==> src/rtl/alu_pkg.sv <==
// Shared definitions for the execute-stage ALU.
//   - op code constants OP_ADD .. OP_MFLO (0x16-0x1F are illegal)
//   - FSM state type alu_state_t
//   - is_muldiv(): true for the op codes served by the iterative unit
package alu_pkg;

    localparam logic [4:0] OP_ADD   = 5'h00;
    localparam logic [4:0] OP_SUB   = 5'h01;
    localparam logic [4:0] OP_SLT   = 5'h02;
    localparam logic [4:0] OP_SRA   = 5'h03;
    localparam logic [4:0] OP_SLL   = 5'h04;
    localparam logic [4:0] OP_SLLI  = 5'h05;
    localparam logic [4:0] OP_GTU   = 5'h06;
    localparam logic [4:0] OP_LTU   = 5'h07;
    localparam logic [4:0] OP_EQ    = 5'h08;
    localparam logic [4:0] OP_AND   = 5'h09;
    localparam logic [4:0] OP_OR    = 5'h0A;
    localparam logic [4:0] OP_SRAI  = 5'h0B;
    localparam logic [4:0] OP_NOR   = 5'h0C;
    localparam logic [4:0] OP_XOR   = 5'h0D;
    localparam logic [4:0] OP_SRL   = 5'h0E;
    localparam logic [4:0] OP_SRLI  = 5'h0F;
    localparam logic [4:0] OP_MULT  = 5'h10;
    localparam logic [4:0] OP_MULTU = 5'h11;
    localparam logic [4:0] OP_DIV   = 5'h12;
    localparam logic [4:0] OP_DIVU  = 5'h13;
    localparam logic [4:0] OP_MFHI  = 5'h14;
    localparam logic [4:0] OP_MFLO  = 5'h15;

    typedef enum logic [1:0] {
        IDLE,
        MUL,
        DIV,
        DONE
    } alu_state_t;

    function automatic logic is_muldiv(input logic [4:0] op);
        return op inside {OP_MULT, OP_MULTU, OP_DIV, OP_DIVU};
    endfunction

endpackage

==> src/rtl/alu_muldiv_iter.sv <==
// Iterative multiply / restoring divide, one bit per cycle.
// Ports:
//   clk, rst        clock, synchronous active-high reset (aborts any operation)
//   start           load operands and begin (WIDTH busy cycles follow)
//   is_signed       treat a/b as two's complement
//   is_div          1: divide (lo=quotient, hi=remainder), 0: multiply ({hi,lo})
//   a, b            operands, sampled only on start
//   done            high during the last busy cycle; hi/lo valid then
//   hi, lo          final, sign-corrected result (combinational, valid with done)
// Divide-by-zero and signed MIN/-1 are resolved by the caller and never started.
module alu_muldiv_iter #(
    parameter int WIDTH = 32
) (
    input  logic             clk,
    input  logic             rst,
    input  logic             start,
    input  logic             is_signed,
    input  logic             is_div,
    input  logic [WIDTH-1:0] a,
    input  logic [WIDTH-1:0] b,
    output logic             done,
    output logic [WIDTH-1:0] hi,
    output logic [WIDTH-1:0] lo
);
    localparam int CW = $clog2(WIDTH);

    logic             busy;
    logic             div_mode;
    logic             neg_q;
    logic             neg_r;
    logic [CW-1:0]    cnt;
    logic [WIDTH-1:0] acc_hi;
    logic [WIDTH-1:0] acc_lo;
    logic [WIDTH-1:0] dvs;

    logic             a_neg;
    logic             b_neg;
    logic [WIDTH-1:0] a_mag;
    logic [WIDTH-1:0] b_mag;

    assign a_neg = is_signed & a[WIDTH-1];
    assign b_neg = is_signed & b[WIDTH-1];
    // -MIN wraps back to MIN, which is the correct unsigned magnitude.
    assign a_mag = a_neg ? -a : a;
    assign b_mag = b_neg ? -b : b;

    logic [WIDTH:0]     mul_sum;
    logic [WIDTH:0]     div_sh;
    logic [WIDTH:0]     div_diff;
    logic [WIDTH-1:0]   nxt_hi;
    logic [WIDTH-1:0]   nxt_lo;
    logic [2*WIDTH-1:0] prod;

    // Multiply: acc_hi holds the running upper half, acc_lo shifts the
    // multiplier out as product bits shift in.
    // Divide: acc_hi is the partial remainder, acc_lo shifts the dividend
    // out as quotient bits shift in.
    always_comb begin
        mul_sum  = {1'b0, acc_hi} + (acc_lo[0] ? {1'b0, dvs} : '0);
        div_sh   = {acc_hi, acc_lo[WIDTH-1]};
        div_diff = div_sh - {1'b0, dvs};
        nxt_hi   = mul_sum[WIDTH:1];
        nxt_lo   = {mul_sum[0], acc_lo[WIDTH-1:1]};
        if (div_mode) begin
            if (!div_diff[WIDTH]) begin
                nxt_hi = div_diff[WIDTH-1:0];
                nxt_lo = {acc_lo[WIDTH-2:0], 1'b1};
            end else begin
                nxt_hi = div_sh[WIDTH-1:0];
                nxt_lo = {acc_lo[WIDTH-2:0], 1'b0};
            end
        end
    end

    always_comb begin
        prod = {nxt_hi, nxt_lo};
        if (div_mode) begin
            lo = neg_q ? -nxt_lo : nxt_lo;
            hi = neg_r ? -nxt_hi : nxt_hi;
        end else begin
            {hi, lo} = neg_q ? -prod : prod;
        end
    end

    assign done = busy & (cnt == '0);

    always_ff @(posedge clk) begin
        if (rst) begin
            busy     <= 1'b0;
            div_mode <= 1'b0;
            neg_q    <= 1'b0;
            neg_r    <= 1'b0;
            cnt      <= '0;
            acc_hi   <= '0;
            acc_lo   <= '0;
            dvs      <= '0;
        end else if (start) begin
            busy     <= 1'b1;
            div_mode <= is_div;
            neg_q    <= a_neg ^ b_neg;
            neg_r    <= a_neg;
            cnt      <= CW'(WIDTH - 1);
            acc_hi   <= '0;
            acc_lo   <= a_mag;
            dvs      <= b_mag;
        end else if (busy) begin
            acc_hi <= nxt_hi;
            acc_lo <= nxt_lo;
            cnt    <= cnt - 1'b1;
            if (cnt == '0) begin
                busy <= 1'b0;
            end
        end
    end

endmodule

==> src/rtl/seq_alu.sv <==
// Execute-stage ALU with registered result, valid/ready handshake and
// HI/LO registers fed by an iterative multiply/divide unit.
// Ports:
//   clk, rst             clock, synchronous active-high reset
//   in_valid / in_ready  operation handshake (accept = both high at clk edge)
//   op, x, y, shamt      op code, operands rs/rt, immediate shift amount
//   out_valid/out_ready  result handshake
//   res                  result
//   v, c_out             signed overflow / adder carry (ADD, SUB only)
//   zero                 res == 0
//
// state | meaning
// IDLE  | no result held, ready for an op
// MUL   | iterative multiply in progress
// DIV   | iterative divide in progress
// DONE  | result held on res, out_valid high
module seq_alu
    import alu_pkg::*;
#(
    parameter  int WIDTH = 32,
    localparam int SHW   = $clog2(WIDTH)
) (
    input  logic             clk,
    input  logic             rst,
    input  logic             in_valid,
    output logic             in_ready,
    input  logic [4:0]       op,
    input  logic [WIDTH-1:0] x,
    input  logic [WIDTH-1:0] y,
    input  logic [SHW-1:0]   shamt,
    output logic             out_valid,
    input  logic             out_ready,
    output logic [WIDTH-1:0] res,
    output logic             v,
    output logic             c_out,
    output logic             zero
);
    localparam logic [WIDTH-1:0] MIN = {1'b1, {(WIDTH-1){1'b0}}};

    alu_state_t       state;
    logic [WIDTH-1:0] hi_q;
    logic [WIDTH-1:0] lo_q;

    logic accept;
    logic op_div;
    logic op_signed;
    logic div_zero;
    logic div_ovf;
    logic div_special;
    logic md_start;
    logic md_done;
    logic [WIDTH-1:0] md_hi;
    logic [WIDTH-1:0] md_lo;

    assign in_ready    = (state == IDLE) | ((state == DONE) & out_ready);
    assign out_valid   = (state == DONE);
    assign accept      = in_valid & in_ready;
    assign op_div      = (op == OP_DIV) | (op == OP_DIVU);
    assign op_signed   = (op == OP_MULT) | (op == OP_DIV);
    assign div_zero    = (y == '0);
    assign div_ovf     = (op == OP_DIV) & (x == MIN) & (y == '1);
    assign div_special = op_div & (div_zero | div_ovf);
    assign md_start    = accept & is_muldiv(op) & ~div_special;

    alu_muldiv_iter #(.WIDTH(WIDTH)) u_muldiv (
        .clk       (clk),
        .rst       (rst),
        .start     (md_start),
        .is_signed (op_signed),
        .is_div    (op_div),
        .a         (x),
        .b         (y),
        .done      (md_done),
        .hi        (md_hi),
        .lo        (md_lo)
    );

    logic [WIDTH-1:0] y_add;
    logic [WIDTH:0]   add_sum;
    logic [WIDTH-1:0] sc_res;
    logic             sc_v;
    logic             sc_c;

    // SUB reuses the adder as x + ~y + 1; v compares operand signs into the MSB.
    always_comb begin
        y_add   = (op == OP_SUB) ? ~y : y;
        add_sum = {1'b0, x} + {1'b0, y_add} + (WIDTH+1)'(op == OP_SUB);
        sc_res  = '0;
        sc_v    = 1'b0;
        sc_c    = 1'b0;
        case (op)
            OP_ADD, OP_SUB: begin
                sc_res = add_sum[WIDTH-1:0];
                sc_c   = add_sum[WIDTH];
                sc_v   = (x[WIDTH-1] == y_add[WIDTH-1]) & (add_sum[WIDTH-1] != x[WIDTH-1]);
            end
            OP_SLT:  sc_res = WIDTH'($signed(x) < $signed(y));
            OP_GTU:  sc_res = WIDTH'(x > y);
            OP_LTU:  sc_res = WIDTH'(x < y);
            OP_EQ:   sc_res = WIDTH'(x == y);
            OP_SRA:  sc_res = WIDTH'($signed(x) >>> y[SHW-1:0]);
            OP_SRAI: sc_res = WIDTH'($signed(x) >>> shamt);
            OP_SLL:  sc_res = x << y[SHW-1:0];
            OP_SLLI: sc_res = x << shamt;
            OP_SRL:  sc_res = x >> y[SHW-1:0];
            OP_SRLI: sc_res = x >> shamt;
            OP_AND:  sc_res = x & y;
            OP_OR:   sc_res = x | y;
            OP_NOR:  sc_res = ~(x | y);
            OP_XOR:  sc_res = x ^ y;
            OP_MFHI: sc_res = hi_q;
            OP_MFLO: sc_res = lo_q;
            default: sc_res = '0;
        endcase
    end

    always_ff @(posedge clk) begin
        if (rst) begin
            state <= IDLE;
            res   <= '0;
            v     <= 1'b0;
            c_out <= 1'b0;
            zero  <= 1'b1;
            hi_q  <= '0;
            lo_q  <= '0;
        end else begin
            case (state)
                MUL, DIV: begin
                    if (md_done) begin
                        hi_q  <= md_hi;
                        lo_q  <= md_lo;
                        res   <= md_lo;
                        zero  <= (md_lo == '0);
                        v     <= 1'b0;
                        c_out <= 1'b0;
                        state <= DONE;
                    end
                end
                default: begin
                    if (accept) begin
                        if (is_muldiv(op)) begin
                            v     <= 1'b0;
                            c_out <= 1'b0;
                            if (div_special) begin
                                // Resolved without iterating: both cases give a nonzero LO.
                                hi_q  <= div_zero ? x : '0;
                                lo_q  <= div_zero ? '1 : MIN;
                                res   <= div_zero ? '1 : MIN;
                                zero  <= 1'b0;
                                state <= DONE;
                            end else begin
                                state <= op_div ? DIV : MUL;
                            end
                        end else begin
                            res   <= sc_res;
                            v     <= sc_v;
                            c_out <= sc_c;
                            zero  <= (sc_res == '0);
                            state <= DONE;
                        end
                    end else if ((state == DONE) && out_ready) begin
                        state <= IDLE;
                    end
                end
            endcase
        end
    end

endmodule

==> config.mk <==
export PLATFORM = asap7
export DESIGN_NAME = seq_alu
export DESIGN_NICKNAME = d
export VERILOG_FILES = /design/src/rtl/alu_pkg.sv /design/src/rtl/alu_muldiv_iter.sv /design/src/rtl/seq_alu.sv
export SDC_FILE = /design/constraint.sdc
export NUM_CORES = 2
export LEC_CHECK = 0
export BUFFER_PORTS_ARGS = -buffer_cell BUFx4_ASAP7_75t_R
export CELL_PAD_IN_SITES_DETAIL_PLACEMENT = 1
export CELL_PAD_IN_SITES_GLOBAL_PLACEMENT = 1
export CORE_ASPECT_RATIO = 1.1
export CORE_MARGIN = 1
export CORE_UTILIZATION = 39
export CORNER = TC
export DETAILED_ROUTE_END_ITERATION = 6
export PLACE_DENSITY_LB_ADDON = 0.1
export SYNTH_ARGS = -nofsm -noshare
export SYNTH_HDL_FRONTEND = slang
export SYNTH_SLANG_ARGS = --single-unit
==> constraint.sdc <==
# times in ps, capacitances in fF
create_clock -name clk -period 1580 [get_ports clk]
set_input_delay 79 -clock clk [delete_from_list [all_inputs] [get_ports clk]]
set_output_delay 79 -clock clk [all_outputs]
set_load 2 [all_outputs]
==> reports/metrics.csv <==
stage;metric;value;unit
drt;drt_pre_antenna_iters;6;
global_route;grt_max_degree;87;
drt;drtAntennaViolNets;0;
worst_setup_path;path_common_cell;OA211x2;
floorplanning;dieArea;1480;µm²
global_route;grt_pass1_vias;40200;
power;p_leak;482;nW
synthesis;syn_nets;4699;
worst_setup_path;cp_cell_sequence;INVx1 -> AND2x2 -> FAx1 -> MAJx2 -> OA211x2 -> OA21x2 -> AOI211x1 -> OA211x2 -> XNOR2x2 -> AND2x2 -> AO221x1 -> AND3x1 -> AND3x1 -> AO33x2 -> AO21x1 -> XNOR2x2 -> AO221x1 -> OA211x2;
worst_setup_path;rr_startpoint;u_muldiv.dvs[0];
drt;viasPerCell;10.0;
worst_setup_path;reg2reg_depth;18;
sta;finalCritPeriodShare;0.567;
clocking;clk_latency;91;ps
min_path;hold_depth;2;
clocking;cts.path.max_buffers;3;
floorplanning;die_h;40.2;µm
drt;drt_drc_violations_left;0;
worst_setup_path;start_kind;flip-flop;
worst_setup_path;crit_start;u_muldiv.dvs[0];
synthesis;synth-seq-cells;206;
clocking;holdBufCountCts;0;
worst_setup_path;rrSetupSlack;684;ps
place;placed_area;508;µm²
sta;clock_skew;11.6;ps
cells_and_area;final_common_cell;AO21x1;
drt;finalWirelength;20800;µm
synthesis;yosys_warnings;1;
sta;finalHoldViolations;0;
sta;setup_tns;0;ps
min_path;hold_path_end;res[25];
place;io_buffers;114;
drt;num_vias;47000;
sta;slew_headroom;0.127;
synthesis;syn_inst;4618;
clocking;postCtsResizedCells;0;
cells_and_area;fin_nets;4403;
drt;wl_per_cell;4.44;µm
power;irDropWorstVdd;0.000709;V
synthesis;ys_async_sr_fraction;0;
min_path;hold_path_class;in -> reg;
synthesis;syn_area;517;µm²
place;place_inst;4657;
sta;setup_viol;0;
power;power;0.728;mW
global_route;gr-total-overflow;0;
worst_setup_path;max_stage_delay;84;ps
drt;wl_m3;10900;µm
run_status;status;complete, no violations;
drt;drt-m2-wl;7320;µm
global_route;grt.total_usage;0.161;
sta;worst_slew_pin_slew;279;ps
cells_and_area;n_antenna_cell;0;
clocking;cts-root-buf;BUFx8;
worst_setup_path;rr_endpoint;hi_q[30];
clocking;cts.sink_count;206;
clocking;path_clk_slew;16;ps
sta;maxSlewViolCount;0;
synthesis;yosysSeqAreaShare;0.116;
place;place_congestion;0.658;
clocking;cts_tree;done;
min_path;hp-start;rst;
floorplanning;initial_core_util;0.392;
clocking;cts_setup_buffers;0;
sta;hold_ws;42.0;ps
sta;grt_setup_unrepaired;false;
cells_and_area;fin_cells;4684;
worst_setup_path;critPathRequiredTime;1659;ps
global_route;grt_pass1_wl;28300;µm
cells_and_area;drive_above_1_share;0.429;
floorplanning;core_area;1320;µm²
sta;fin_crit;896;ps
run;max_cap_violations;0;
worst_setup_path;crit_slowest_cell;XNOR2x2;
floorplanning;rows;141;
cells_and_area;post-route-util;0.390;
floorplanning;ioPinCount;115;
worst_setup_path;cp_data_arrival_time;975;ps
cells_and_area;final_area;515;µm²
power;power.density;1410;nW/µm²
sta;fmax;1120;MHz
sta;worst_slack;684;ps
synthesis;ys.flop_type;DFFHQNx1;
worst_setup_path;endpoint_kind;flip-flop;
cells_and_area;synthToLayoutAreaGrowth;-0.344;%
clocking;h-tree-depth;1;
synthesis;yosysUniqueCellTypes;47;
clocking;cts_buffers;15;
drt;initialDrtViolationCount;1403;
floorplanning;fp.dieW;36.7;µm
worst_setup_path;critPathKind;reg -> reg;
worst_setup_path;cp_max_fo;25;
drt;dr_wl_m4;1550;µm
synthesis;avgSynthCellArea;0.112;µm²
place;hpwl;15900;µm
place;pre_cts_slack;620;ps
cells_and_area;mostFrequentLayoutCells;AO21x1, OA211x2, AND2x2, XNOR2x2, NAND2x1;
[registers in the layout (all words and copies together), names as in the netlist, 2 cells and up]
register / cells
hi_q: 32
lo_q: 32
res: 32
state: 2
u_muldiv.acc_hi: 32
u_muldiv.acc_lo: 32
u_muldiv.cnt: 5
u_muldiv.dvs: 32
[logic make-up (layout without fill, tap and decap cells)]
logic type | count (synthesis) | in the layout | synth area share
AND/OR/NAND/NOR | 1526 | 1526 | 0.271
XOR/XNOR | 369 | 369 | 0.114
adder cells (fa/ha/maj) | 48 | 48 | 0.0126
AO/OA/AOI/OAI | 1746 | 1746 | 0.397
flip-flops | 206 | 206 | 0.116
buffers and inverters | 723 | 436 | 0.0885
[worst max-delay path by stage]
stage | endpoint | cells past startpoint
CTS | hi_q[30] | 18
detailed placement | zero | 20
global placement | zero | 20
finish | hi_q[30] | 18
global route | hi_q[30] | 18
floorplan | zero | 26
[power breakdown]
part | switching, mW | internal, mW
Clock | 0.0686 | 0.0825
Sequential | 0.0131 | 0.174
Combinational | 0.214 | 0.174
Total | 0.296 | 0.431
[critical path: cells and delay by family (launching register included)]
family / cells / cell delay, ps
AO/OA/AOI/OAI: 9 / 391
XOR/XNOR: 2 / 123
adder cells (fa/ha/maj): 2 / 64
buffers and inverters: 1 / 38
flip-flops: 1 / 74
AND/OR/NAND/NOR: 4 / 181
[area by class of cell]
cell class / instances / area [µm²]
fill: 8423 / 805
multi-input combinational: 3689 / 411
sequential: 206 / 60.2
timing repair buffer: 152 / 15.4
inverter: 258 / 11.4
tap: 353 / 10.3
clock buffer: 21 / 5.93
clock inverter: 5 / 0.860
[metal layers]
| metal | GRT usage | share of wire |
|---|---|---|
| M7 | 0.00101 | 0.00067 |
| M6 | 0 | 0 |
| M5 | 0.0496 | 0.048 |
| M4 | 0.0216 | 0.074 |
| M3 | 0.363 | 0.52 |
| M2 | 0.340 | 0.35 |
[cells in the mapped netlist (25+ instances only)]
master    instances  area share
AND2x2          347       0.059
AND3x1          183       0.031
AND4x1           74       0.015
AO21x1          503       0.085
AO221x1         132       0.037
AO22x1           43       0.011
AO32x1           58       0.013
AOI211x1         84       0.028
AOI21x1          93       0.021
BUFx2           437       0.062
BUFx3            25      0.0042
DFFHQNx1        206        0.12
INVx1           255       0.022
MAJx2            45       0.011
NAND2x1         259       0.044
NOR2x1          157       0.027
OA211x2         374       0.084
OA21x2          230       0.045
OA22x2           28      0.0079
OA31x2           27       0.011
OAI21x1          75       0.017
OR2x2           187       0.032
OR3x1           141       0.024
OR4x1            74       0.015
OR5x1            46       0.010
XNOR2x2         307       0.095
XOR2x2           62       0.019
No activity file was read; power rests on OpenSTA's default activity.
